$ cat config.mk
export PLATFORM = asap7
export DESIGN_NAME = fwd_hazard_unit
export DESIGN_NICKNAME = d
export VERILOG_FILES = /design/src/rtl/fwd_hazard_unit.sv
export SDC_FILE = /design/constraint.sdc
export NUM_CORES = 1
export LEC_CHECK = 0
export ABC_AREA = 1
export CAP_MARGIN = 40
export CORE_ASPECT_RATIO = 1.75
export CORE_MARGIN = 1.2
export CORE_UTILIZATION = 50
export CORNER = WC
export CTS_BUF_LIST = BUFx4_ASAP7_75t_R BUFx8_ASAP7_75t_R
export CTS_CLUSTER_SIZE = 30
export DETAILED_ROUTE_END_ITERATION = 12
export DONT_BUFFER_PORTS = 1
export GPL_ROUTABILITY_DRIVEN = 0
export PLACE_DENSITY = 0.76
export SLEW_MARGIN = 20
export SYNTH_ARGS = -nofsm -noshare
export SYNTH_HDL_FRONTEND = slang
export SYNTH_SLANG_ARGS = --single-unit
$ cat constraint.sdc
# times in ps, capacitances in fF
create_clock -name clk -period 385 [get_ports clk]
set_clock_uncertainty 20 [all_clocks]
set_input_delay 0 -clock clk [delete_from_list [all_inputs] [get_ports clk]]
set_output_delay 0 -clock clk [all_outputs]
set_load 1 [all_outputs]
$ cat src/rtl/fwd_hazard_unit.sv
// Operand forwarding and load-use hazard unit for the EX stage.
// Tracks destination registers in the MEM, WB and (optional) retire slots,
// selects the youngest in-flight producer per source channel, and holds
// IF/ID for a configurable number of cycles on a load-use dependency.
module fwd_hazard_unit #(
  parameter int unsigned XLEN           = 32,
  parameter int unsigned AW             = 5,
  parameter int unsigned NUM_SRC        = 2,
  parameter int unsigned LOAD_STALLS    = 1,
  parameter int unsigned REGFILE_BYPASS = 1
) (
  input  logic                    clk,
  input  logic                    reset,
  input  logic                    flush,
  input  logic                    ex_valid,
  input  logic [AW-1:0]           ex_rd,
  input  logic                    ex_regwrite,
  input  logic                    ex_memtoreg,
  input  logic [NUM_SRC*AW-1:0]   ex_rs_addr,
  input  logic [NUM_SRC*XLEN-1:0] ex_rs_data,
  input  logic [NUM_SRC*AW-1:0]   id_rs_addr,
  input  logic [NUM_SRC-1:0]      id_rs_used,
  input  logic [XLEN-1:0]         mem_alu_res,
  input  logic [XLEN-1:0]         wb_alu_res,
  input  logic [XLEN-1:0]         wb_read_data,
  output logic [NUM_SRC*XLEN-1:0] ex_op_data,
  output logic [NUM_SRC*2-1:0]    fwd_sel,
  output logic                    stall,
  output logic                    bubble
);

  typedef enum logic [1:0] {
    SelRegfile = 2'b00,
    SelMem     = 2'b01,
    SelWb      = 2'b10,
    SelRet     = 2'b11
  } fwdSel_t;

  localparam logic [1:0] StallReload = 2'(LOAD_STALLS - 1);
  localparam logic       RetEnabled  = (REGFILE_BYPASS == 0);

  logic            memWe, memLd;
  logic [AW-1:0]   memRd;
  logic            wbWe, wbLd;
  logic [AW-1:0]   wbRd;
  logic            retWe;
  logic [AW-1:0]   retRd;
  logic [XLEN-1:0] retData;
  logic [1:0]      stallCnt;
  logic            idHit;
  logic            loadUse;
  logic [XLEN-1:0] wbData;

  // Value the WB instruction will write back.
  always_comb begin
    wbData = wbLd ? wb_read_data : wb_alu_res;
  end

  // Destination scoreboard; slots keep draining even while ID is stalled.
  always_ff @(posedge clk or posedge reset) begin
    if (reset) begin
      memWe   <= 1'b0;
      memRd   <= '0;
      memLd   <= 1'b0;
      wbWe    <= 1'b0;
      wbRd    <= '0;
      wbLd    <= 1'b0;
      retWe   <= 1'b0;
      retRd   <= '0;
      retData <= '0;
    end else begin
      memWe   <= ex_valid & ex_regwrite & ~stall & ~flush;
      memRd   <= ex_rd;
      memLd   <= ex_memtoreg;
      wbWe    <= memWe;
      wbRd    <= memRd;
      wbLd    <= memLd;
      retWe   <= RetEnabled & wbWe;
      retRd   <= wbRd;
      retData <= wbData;
    end
  end

  // Load-use detection and stall/bubble generation; flush overrides stall.
  always_comb begin
    idHit = 1'b0;
    for (int unsigned i = 0; i < NUM_SRC; i++) begin
      if (id_rs_used[i] && (id_rs_addr[i*AW +: AW] == ex_rd)) idHit = 1'b1;
    end
    loadUse = ex_valid & ex_regwrite & ex_memtoreg & (ex_rd != '0) & idHit;
    stall   = ~flush & (loadUse | (stallCnt != '0));
    bubble  = stall;
  end

  // Remaining stall cycles after the first one of a load-use hazard.
  always_ff @(posedge clk or posedge reset) begin
    if (reset) begin
      stallCnt <= '0;
    end else if (flush) begin
      stallCnt <= '0;
    end else if (stallCnt != '0) begin
      stallCnt <= stallCnt - 2'd1;
    end else if (stall) begin
      stallCnt <= StallReload;
    end
  end

  // Per-channel forwarding select, youngest producer first; a load in MEM
  // is skipped because its data is not available yet.
  always_comb begin
    fwd_sel    = '0;
    ex_op_data = ex_rs_data;
    for (int unsigned i = 0; i < NUM_SRC; i++) begin
      if (ex_rs_addr[i*AW +: AW] != '0) begin
        if (memWe && !memLd && (memRd == ex_rs_addr[i*AW +: AW])) begin
          fwd_sel[i*2 +: 2]       = SelMem;
          ex_op_data[i*XLEN +: XLEN] = mem_alu_res;
        end else if (wbWe && (wbRd == ex_rs_addr[i*AW +: AW])) begin
          fwd_sel[i*2 +: 2]       = SelWb;
          ex_op_data[i*XLEN +: XLEN] = wbData;
        end else if (retWe && (retRd == ex_rs_addr[i*AW +: AW])) begin
          fwd_sel[i*2 +: 2]       = SelRet;
          ex_op_data[i*XLEN +: XLEN] = retData;
        end
      end
    end
  end

endmodule

### Word level (Yosys, flattened, before mapping)

Cells that the tools add are included.

* add/subtract/negate cells: 1
* equality and inequality tests: 6
* multiplexer cells: 18
* bitwise operators: 10
* reduce and logical (&&, ||, !) cells: 13

Operators with widths (count)
* 32-bit 2-to-1 mux: 7
* 5-bit equality test: 6
* 2-bit 2-to-1 mux: 9
* 5-bit nonzero test: 3
* 1-bit AND: 7
* 1-bit logical AND: 7
* 3-bit nonzero test: 1
* 1-bit 2-to-1 mux: 2
* 1-bit NOT: 2
* 2-bit nonzero test: 1
* 2-bit by 1-bit subtractor with 2-bit output (second input constant): 1
* 1-bit zero test: 1
* 1-bit OR: 1

* flip-flop bits (word level): 16
* bits of input ports: 193
* output and inout bits: 70

### Logic depth before layout (Yosys ltp)

Gate-level depths: netlist (run 1).

* depth after elaboration: 10
* depth in mapped cells: 8
* depth with buffers taken out: 7

### Worst setup path after synthesis (run 1)

OpenSTA, ideal clock, no wires.

* path kind: register to output
* start: register wbRd[0]
* end: output ex_op_data[0]
* arrival: 355.2 ps
* required time: 365.0 ps
* slack: 9.8 ps
* cell stages (with the launch flop): 9
* path buffers: 1
* cells stage by stage: DFFASRHQNx1 -> XNOR2x1 -> NOR2x1 -> NAND2x2 -> INVx8 -> BUFx12f -> AOI21x1 -> OAI21x1 -> NAND2x2

* longest elaborated chain between the ends: 5

Ends and longest elaborated chain
* start: declaration: line 45 `logic [AW-1:0] wbRd;`
* start signal: assignment: line 76 `wbRd <= memRd;`
* 5-bit equality test: line 118 `end else if (wbWe && (wbRd == ex_rs_addr[i*AW +: AW])) begin`
* 1-bit logical AND: line 118
* 32-bit 2-to-1 mux: line 118
* 32-bit 2-to-1 mux: line 115 `if (memWe && !memLd && (memRd == ex_rs_addr[i*AW +: AW])) begin`
* 32-bit 2-to-1 mux: line 114 `if (ex_rs_addr[i*AW +: AW] != '0) begin`
* end: declaration: line 26 `output logic [NUM_SRC*XLEN-1:0] ex_op_data,`

No other way between the ends.

### Worst setup path after layout (run 1)

* start: register memRd[2]
* end: output ex_op_data[8]

* longest elaborated chain between the ends: 4

Ends and longest elaborated chain
* start: declaration: line 43 `logic [AW-1:0] memRd;`
* start signal: assignment: line 73 `memRd <= ex_rd;`
* 5-bit equality test: line 115
* 1-bit logical AND: line 115
* 32-bit 2-to-1 mux: line 115
* 32-bit 2-to-1 mux: line 114

No other way between the ends.

==> results of run 1 <==
-- path summary, 6_finish.rpt --
check | startpoint | to | slack [ps] | cells past startpoint
worst max-delay path | memRd[2] | ex_op_data[8] | -80 | 8
max in group asynchronous | reset | memRd[1] | 303 | 5
worst min-delay path | reset | memLd | 7 | 5
worst max register to register | stallCnt[0] | memWe | 107 | 5
worst min register to register | memLd | wbLd | 61 | 1
min in group clk | mem_alu_res[22] | ex_op_data[22] | 10 | 2
-- kinds of logic after synthesis --
kind of cell	count (synthesis)
AOI/OAI and AO/OA	230
xor gates and xnor gates	27
buffers and inverters	169
DFF	16
other	1
and+or+nand+nor	271
-- worst reg2reg max path, stage delays in order, from the launching register on --
cell and delay (ps):
DFFASRHQNx1 97, AND2x2 43, INVx1 18, NOR3x1 21, BUFx2 30, BUFx2 24
-- cells in the final DEF (no fill, tap or decap), types with 2 or more instances in the layout --
cell and instances:
AND2x2 66, AND3x1 5, AO21x1 32, AOI21x1 130, BUFx12f 8, BUFx2 54
BUFx3 6, BUFx4 3, BUFx4f 3, BUFx5 2, BUFx6f 19, DFFASRHQNx1 16
INVx1 114, INVx3 3, INVx8 2, NAND2x1 9, NAND2x2 61, NAND3x1 2
NAND3x2 4, NOR2x1 37, NOR2x2 12, NOR3x1 61, NOR3x2 8, OAI21x1 67
OR2x2 2, OR3x1 3, TIEHIx1 16, XNOR2x1 8, XNOR2x2 2, XOR2x2 17
-- state kept, by name, summed over array words and instances (netlist names) --
register / count
memRd: 5
stallCnt: 2
wbWe: 1
wbLd: 1
memLd: 1
memWe: 1
wbRd: 5
-- per-layer routing --
layer / track usage [%] / up-vias / share of wire, %
M7: 0 / - / 0
M6: 0 / 0 / 0
M5: 6.27 / 2 / 10
M4: 4.53 / 172 / 12
M3: 24.8 / 510 / 50
M2: 20.0 / 3311 / 28
M1: - / 2380 / -
-- timing repair --
action	4_1_cts	5_1_grt
endpoints found under the hold margin	27	0
gates resized for setup	27	13
setup buffers	10	2
pin swaps	11	13
setup endpoints to repair	68	68
hold buffers	45	0
cloned	5	2
-- layout make-up --
type	instances	area [sq um]
Multi-Input combinational cell	528	65.5
Timing Repair inverter	2	0.219
Fill cell	848	70.2
Tap cell	124	3.62
Clock buffer	4	0.481
Sequential cell	16	6.07
Tie cell	16	0.700
Timing Repair Buffer	94	10.4
Inverter	119	5.50
-- stage by stage --
step           setup WS (ps)  total power, mW  hold slack (ps)  instance area (sq um)
2_1_floorplan           9.85            0.139            -38.9                   84.4
3_3_place_gp           -1.02            0.145            -38.8                   84.2
3_5_place_dp           -6.28            0.146            -38.8                   84.2
4_1_cts                -75.5            0.185             3.07                   91.0
5_1_grt                -93.8            0.195             9.83                   92.5
6_report               -80.1            0.188             7.07                   92.5
-- where the power goes --
part	switching (mW)	internal [mW]	total, mW
sequential	0.00183	0.0300	0.0319
combinational	0.0766	0.0471	0.125
clock	0.0132	0.0178	0.0310
==> impl_metrics.tcl, run 1 <==
set metrics [dict create \
    status "finished with violations" \
    failed_checks "negative setup slack" \
    post_drt_wl_per_cell_microns 2.53 \
    post-place-cells 835 \
    fin_util_pct 56.9 \
    setup_slack_ps -80.1 \
    drive_gt1_share_pct 35.7 \
    synthArstFlopShare_pct 100 \
    htreeDepth 1 \
    hpwl_microns 1780 \
    path_buf_inv 2 \
    cts.sinks 16 \
    drv_cap 0 \
    area_growth_pct 10.4 \
    period_needed_ps 465 \
    dr_wl_m3_microns 1140 \
    grt_max_degree 37 \
    ir_drop_mv 0.925 \
    slew_headroom_pct 64.7 \
    worstSetupPathType "flop to primary output" \
    cts.path.max_buffers 2 \
    critPathLaunchType "flop" \
    critPathRequiredTime_ps 365 \
    cp-end-kind "primary output" \
    finalWirelength_microns 2290 \
    synth_compound_area_share_pct 30.9 \
    slowest_stage "DFFASRHQNx1" \
    wl_m4_microns 271 \
    vias_per_cell 7.06 \
    start_util_pct 51.5 \
    synthTopCellsByCount "AOI21x1, INVx1, NOR3x1, OAI21x1, AND2x2" \
    rsz0062_at_grt "true" \
    die_h_microns 19.5 \
    m2_length_microns 633 \
    core_sq_um 163 \
    cpMostUsedCell "NOR2x2" \
    yosysTopAreaCell "AOI21x1" \
    worst_pin_slew_ps 113 \
    yosysMostFrequentCell "AOI21x1" \
    grt_pass1_vias 6311 \
    die_x_microns 12.2 \
    clk_pin_slew_ps 30 \
    drtPass1Iterations 3 \
    drt_iter0_drc 42 \
    drc 0 \
    yosys_warnings 1 \
    grt_usage_pct 11.4 \
    p_leak_nw 1080 \
    synth_cells 714 \
    clk_latency_ps 73 \
    final_hold_viol_count 0 \
    synth_xor_area_share_pct 5.31 \
    tns_ps -4764 \
    final.period_utilization_pct 121 \
    num_rows 62 \
    die_area_sq_um 238 \
    cp_max_fo 7 \
    powerDensity_nw_per_um2 2030 \
    portBuffers 0 \
    cp.arrival_ps 445 \
    antenna_cells 0 \
    netlist_area_sq_um 83.8 \
    cpLargestDelayFamily "simple AND/OR/NAND/NOR gates" \
    numCtsBuffers 3 \
    cts_tree "done" \
    final-setup-viol-count 68 \
    synth_simple_gate_area_share_pct 40.8 \
    maxSlewViolCount 0 \
    cts_root_buffer "BUFx4" \
    synth-adder-area-share_pct 0 \
    ys_seq_area_share_pct 7.24 \
    yosysUniqueCellTypes 32 \
    synthTopCellsByArea "AOI21x1, NOR3x1, NAND2x2" \
    boundaryPins 263 \
    nets 973 \
    synth_ff_type "DFFASRHQNx1" \
    stdcell_count 903 \
    vias 6375 \
    ant_nets 0 \
    syn-mean-instance-area_sq_um 0.117 \
    synth_top_area_share_pct 18.1 \
    grt_pass1_wl_microns 3470 \
    min_path_type "input pin to asynchronous set/reset pin" \
    globalRouteOverflowTotal 0 \
    synth_comb_area_leader "simple AND/OR/NAND/NOR gates" \
    fmax_ghz 2.15 \
    crit_chain "XOR2x2, NAND3x2, NOR2x2, NOR2x2, BUFx6f, BUFx12f, OAI21x1, NAND2x2" \
    synth_seq_cells 16 \
    slowest_delay_ps 111 \
]
No activity file was read; power rests on OpenSTA's default activity.
==> inputs of run 2 (changes only) <==
--- a/config.mk
+++ b/config.mk
@@ -8,7 +8,6 @@
 export ABC_AREA = 1
 export CAP_MARGIN = 40
 export CORE_ASPECT_RATIO = 1.75
-export CORE_MARGIN = 1.2
 export CORE_UTILIZATION = 50
 export CORNER = WC
 export CTS_BUF_LIST = BUFx4_ASAP7_75t_R BUFx8_ASAP7_75t_R
@@ -17,6 +16,7 @@
 export DONT_BUFFER_PORTS = 1
 export GPL_ROUTABILITY_DRIVEN = 0
 export PLACE_DENSITY = 0.76
+export SETUP_SLACK_MARGIN = 15.0
 export SLEW_MARGIN = 20
 export SYNTH_ARGS = -nofsm -noshare
 export SYNTH_HDL_FRONTEND = slang
==> run 2 against run 1 <==
The run still ends with negative setup slack unresolved. Sequential cell count unchanged. Global-route usage about the same. Maximum frequency up 1.0%. Combinational power down 3%. Routed wire length down 4.8%. Clock power about the same. Register-to-register slack better by 3 ps. Non-clock buffer count down 13. Largest power group unchanged.
==> impl_metrics.tcl, run 2 (same netlist as run 1, synthesis figures left out) <==
set metrics [dict create \
    post_drt_wl_per_cell_microns 2.44 \
    m2_length_microns 583 \
    area_growth_pct 6.77 \
    clk_pin_slew_ps 32 \
    dr_wl_m3_microns 1110 \
    cp_max_fo 15 \
    ant_nets 0 \
    vias_per_cell 6.92 \
    drtPass1Iterations 3 \
    ir_drop_mv 0.784 \
    drc 0 \
    final-setup-viol-count 68 \
    grt_pass1_vias 6268 \
    worst_pin_slew_ps 112 \
    hpwl_microns 1750 \
    nets 960 \
    critPathLaunchType "flop" \
    total_power_uw 184 \
    failed_checks "negative setup slack" \
    drt_iter0_drc 56 \
    globalRouteOverflowTotal 0 \
    grt_max_degree 34 \
    htreeDepth 1 \
    cts_tree "done" \
    rsz0062_at_grt "true" \
    status "finished with violations" \
    final.period_utilization_pct 120 \
    numCtsBuffers 3 \
    die_x_microns 11.8 \
    grt_pass1_wl_microns 3250 \
    cts_root_buffer "BUFx4" \
    wl_m4_microns 262 \
    vias 6176 \
    die_area_sq_um 225 \
    powerDensity_nw_per_um2 2060 \
    portBuffers 0 \
    boundaryPins 263 \
    cp-end-kind "primary output" \
    period_needed_ps 460 \
    cp.arrival_ps 440 \
    drv_cap 0 \
    final_area_sq_um 89.5 \
    grt_usage_pct 11.4 \
    drive_gt1_share_pct 33.7 \
    worstSetupPathType "flop to primary output" \
    fmax_ghz 2.17 \
    num_rows 63 \
    min_path_type "input pin to asynchronous set/reset pin" \
    p_leak_nw 1000 \
    cts.sinks 16 \
    antenna_cells 0 \
    start_util_pct 50.7 \
    core_sq_um 165 \
    die_h_microns 19.1 \
    regToRegSetupSlack_ps 110 \
    mostFrequentLayoutCells "AOI21x1, INVx1, NOR3x1, OAI21x1, AND2x2" \
    post_dp_cell_area_sq_um 84.4 \
    final_hold_viol_count 0 \
    slew_headroom_pct 65.0 \
    maxSlewViolCount 0 \
    clk_latency_ps 73 \
    setup_slack_ps -75.3 \
    final_common_cell "AOI21x1" \
    largestRegisters "memRd x5, wbRd x5, stallCnt x2" \
    rr_worst_depth 5 \
    critPathRequiredTime_ps 365 \
    finalWirelength_microns 2180 \
    cts.path.max_buffers 2 \
]
## run 2: cell types whose count changed in the layout (fill, tap and decap cells not counted), moves of 3 or more
cell,before,now
NOR3x2,8,2
BUFx12f,8,4
NOR3x1,61,67
BUFx6f,19,16
BUFx2,54,51
BUFx4f,3,0
## run 2: stage by stage
stage	util, %	hold slack [ps]	cells	setup WS (ps)	setup TNS, ps
floorplan	-	-38.9	729	14.0	0
global placement	51.1	-38.8	838	1.52	0
detailed placement	51.1	-38.7	838	-3.82	-35.2
CTS	53.8	5.68	888	-75.1	-4645
global route	54.1	5.20	892	-91.2	-5571
finish	54.1	4.37	892	-75.3	-4544
## run 2: worst paths after layout
kind	start	end
setup / recovery	wbRd[0]	ex_op_data[19]
setup reg to reg	stallCnt[0]	memWe
hold reg to reg	memLd	wbLd
hold / removal	reset	stallCnt[0]
max in group asynchronous	reset	memRd[1]
min in group clk	id_rs_addr[1]	memWe
## run 2: final cells by class
type	count	area, sq um
fill	874	75.9
multi-input combinational	528	64.6
timing repair buffer	81	8.18
sequential	16	6.07
inverter	119	5.54
tap	126	3.67
tie	16	0.700
clock buffer	4	0.481
timing repair inverter	2	0.233
## run 2: power by group
| part | switching (mW) | internal (mW) | total, mW | leakage [nW] |
|---|---|---|---|---|
| Clock | 0.0130 | 0.0178 | 0.0308 | 8.25 |
| Combinational | 0.0745 | 0.0457 | 0.121 | 958 |
| Sequential | 0.00186 | 0.0300 | 0.0319 | 37.6 |
## run 2: repair_timing
item,4_1_cts,5_1_grt
hold buffers,45,0
gates resized for setup,12,5
pin swaps,0,4
endpoints found under the hold margin,27,0
cloned,0,2
setup buffers,1,2
setup endpoints to repair,68,68
## run 2: worst max-delay path, cell delays in order, from the launching register on
cell         delay, ps
DFFASRHQNx1        107
XNOR2x1             42
NOR2x1              28
NAND2x2             44
BUFx10              56
NOR3x1              31
OAI21x1             32
NAND2x2             18
## run 2: routing by layer
layer	global-route usage (%)	share of wire, %	vias to the layer above
M5	5.54	10	0
M1	-	-	2354
M3	25.6	51	440
M7	0	0	-
M6	0	0	0
M4	4.78	12	184
M2	19.2	27	3198
==> inputs of run 3 (changes only) <==
--- a/config.mk
+++ b/config.mk
@@ -5,17 +5,17 @@
 export SDC_FILE = /design/constraint.sdc
 export NUM_CORES = 1
 export LEC_CHECK = 0
-export ABC_AREA = 1
 export CAP_MARGIN = 40
 export CORE_ASPECT_RATIO = 1.75
-export CORE_UTILIZATION = 50
+export CORE_UTILIZATION = 55
 export CORNER = WC
 export CTS_BUF_LIST = BUFx4_ASAP7_75t_R BUFx8_ASAP7_75t_R
 export CTS_CLUSTER_SIZE = 30
 export DETAILED_ROUTE_END_ITERATION = 12
 export DONT_BUFFER_PORTS = 1
 export GPL_ROUTABILITY_DRIVEN = 0
-export PLACE_DENSITY = 0.76
+export PLACE_DENSITY = 0.82
+export RECOVER_POWER = 100
 export SETUP_SLACK_MARGIN = 15.0
 export SLEW_MARGIN = 20
 export SYNTH_ARGS = -nofsm -noshare
==> run 3 against run 2 <==
The run still ends with negative setup slack unresolved. Global-route usage is 4.8 points higher. Non-clock buffer count rose by 14. First-iteration DRC count increased to 4.3 times the previous value. Routed wire length fell by 13%. Critical endpoint is now ex_op_data[54]. Largest cell class unchanged. Critical path type unchanged. Synthesized area down 41%.
==> impl_metrics.tcl, run 3 <==
set metrics [dict create \
    status "finished with violations" \
    failed_checks "negative setup slack" \
    boundaryPins 263 \
    final_hold_viol_count 0 \
    post_dp_cell_area_sq_um 53.1 \
    grt_max_degree 34 \
    antenna_cells 0 \
    synth_ff_type "DFFASRHQNx1" \
    preCtsSetupSlack_ps -40.2 \
    seq_area_sq_um 6.07 \
    setup_slack_ps -126 \
    synth_cells 429 \
    comb_power_share_pct 54.0 \
    drv_cap 0 \
    ir_drop_mv 0.930 \
    synthTopCellsByCount "AND3x1, AO21x1, AND2x2" \
    synth_comb_area_leader "compound AO/OA/AOI/OAI gates" \
    grt_usage_pct 16.1 \
    worst_pin_slew_ps 114 \
    portBuffers 0 \
    m2_length_microns 432 \
    cts_tree "done" \
    multi_input_comb_area_sq_um 39.1 \
    cp_max_fo 16 \
    ant_nets 0 \
    final-setup-viol-count 68 \
    power.switching_uw 46.1 \
    post_drt_wl_per_cell_microns 3.22 \
    period_needed_ps 511 \
    nets 690 \
    synthArstFlopShare_pct 100 \
    drt_iter0_drc 241 \
    grt_pass1_wl_microns 2750 \
    die_h_microns 14.5 \
    min_path_type "input pin to asynchronous set/reset pin" \
    synth_top_area_share_pct 17.3 \
    ys_seq_area_share_pct 12.3 \
    finalWirelength_microns 1890 \
    globalRouteOverflowTotal 0 \
    largestRegisters "memRd x5, wbRd x5, stallCnt x2" \
    syn-mean-instance-area_sq_um 0.115 \
    numCtsBuffers 3 \
    num_rows 46 \
    start_util_pct 55.9 \
    final_area_sq_um 58.5 \
    cts_root_buffer "BUFx4" \
    p_int_uw 90.2 \
    hpwl_microns 1380 \
    tns_ps -8134 \
    p_sw_share_pct 33.6 \
    htreeDepth 1 \
    synth-adder-area-share_pct 0 \
    seqPwrFrac_pct 23.3 \
    wl_m4_microns 349 \
    die_x_microns 9.17 \
    drive_gt1_share_pct 45.0 \
    core_sq_um 88.5 \
    grt_pass1_vias 5182 \
    dr_wl_m3_microns 876 \
    yosysUniqueCellTypes 33 \
    final.period_utilization_pct 133 \
    synth_compound_area_share_pct 40.4 \
    fillers 416 \
    clk_pin_slew_ps 32 \
    mostFrequentLayoutCells "AND3x1, AO21x1, BUFx2" \
    p_leak_nw 716 \
    yosysTopAreaCell "AND3x1" \
    cts.sinks 16 \
    critPathRequiredTime_ps 365 \
    area_growth_pct 18.2 \
    vias_per_cell 9.35 \
    drc 0 \
    drtPass1Iterations 4 \
    synth_simple_gate_area_share_pct 29.0 \
    die_area_sq_um 133 \
    cp.arrival_ps 491 \
    synth_seq_cells 16 \
    yosys_warnings 1 \
    clkPwrFrac_pct 22.7 \
    vias 5499 \
    critPathLaunchType "flop" \
    clk_latency_ps 73 \
    hold_slack_ps 6.75 \
    rsz0062_at_grt "true" \
    fmax_ghz 1.96 \
    powerDensity_nw_per_um2 2340 \
    synthTopCellsByArea "AND3x1, AO21x1, DFFASRHQNx1" \
    slew_headroom_pct 64.4 \
    cts.path.max_buffers 2 \
    cp-end-kind "primary output" \
    synth_xor_area_share_pct 9.17 \
    netlist_area_sq_um 49.5 \
    maxSlewViolCount 0 \
    worstSetupPathType "flop to primary output" \
]
## run 3: cell types whose count changed in the layout (fill, tap and decap cells not counted), moves of 33 or more
| cell | previous run | this run |
|---|---|---|
| AND3x1 | 6 | 98 |
| INVx1 | 114 | 11 |
| AO21x1 | 32 | 98 |
| NAND2x2 | 61 | 2 |
| NOR2x1 | 37 | 4 |
| NOR3x1 | 67 | 0 |
| AOI21x1 | 130 | 2 |
| OAI21x1 | 67 | 0 |
## run 3: timing repair
action                                 4_1_cts  5_1_grt
cloned                                       3        1
setup endpoints to repair                   68       69
resized for setup                           12        8
endpoints found under the hold margin       27        0
pin swaps                                    9       11
setup buffers                                4        2
hold buffers                                48        0
## run 3: per-layer routing
metal  vias up  GRT usage (%)
M7           -              0
M6           0              0
M5           6           10.2
M4         249           8.41
M3         843           33.9
M2        2621           26.5
M1        1780              -
## run 3: area by class of cell
class / instances / share of cell area [%]
flip-flops and latches: 16 / 10.4
well taps: 92 / 4.59
multi-input cells: 353 / 66.8
clock buffers: 4 / 0.823
inverters: 12 / 0.922
repair buffers: 95 / 15.3
tie cells: 16 / 1.20
## run 3: power by group through the flow
stage                     Clock [mW]  Combinational, mW  Sequential [mW]
final                         0.0312             0.0739           0.0319
after global routing          0.0319             0.0762           0.0321
after CTS                     0.0302             0.0722           0.0319
after detailed placement           0             0.0646           0.0328
after global placement             0             0.0638           0.0327
after floorplan                    0             0.0572           0.0327
## run 3: kinds of logic (layout without fill, tap and decap cells)
group / Yosys count / in the layout
AOI/OAI and AO/OA: 168 / 168
xor gates and xnor gates: 27 / 27
buffers and inverters: 59 / 111
DFF: 16 / 16
other: 1 / 16
and+or+nand+nor: 158 / 158
## run 3: worst max-delay path: stages, from the launching register on
cell and delay [ps]:
DFFASRHQNx1 104, BUFx3 42, XNOR2x1 30, OR4x1 73, OA22x2 56, BUFx6f 37
AO222x2 69
## run 3: worst paths after layout
| check | from | end | slack [ps] | depth (start not counted) |
|---|---|---|---|---|
| setup / recovery | memRd[1] | ex_op_data[54] | -126 | 6 |
| min in group clk | mem_alu_res[16] | ex_op_data[48] | 10 | 1 |
| max in group asynchronous | reset | memRd[3] | 300 | 5 |
| setup reg to reg | stallCnt[1] | memWe | 53 | 6 |
| hold reg to reg | memLd | wbLd | 64 | 1 |
| hold / removal | reset | stallCnt[1] | 7 | 5 |
## run 3: through the flow
stage	total power, mW	std cells	util [%]
after floorplan	0.0898	444	-
after global routing	0.140	588	66.1
after CTS	0.134	586	65.5
after detailed placement	0.0974	527	60.0
final	0.137	588	66.1
after global placement	0.0965	527	60.0
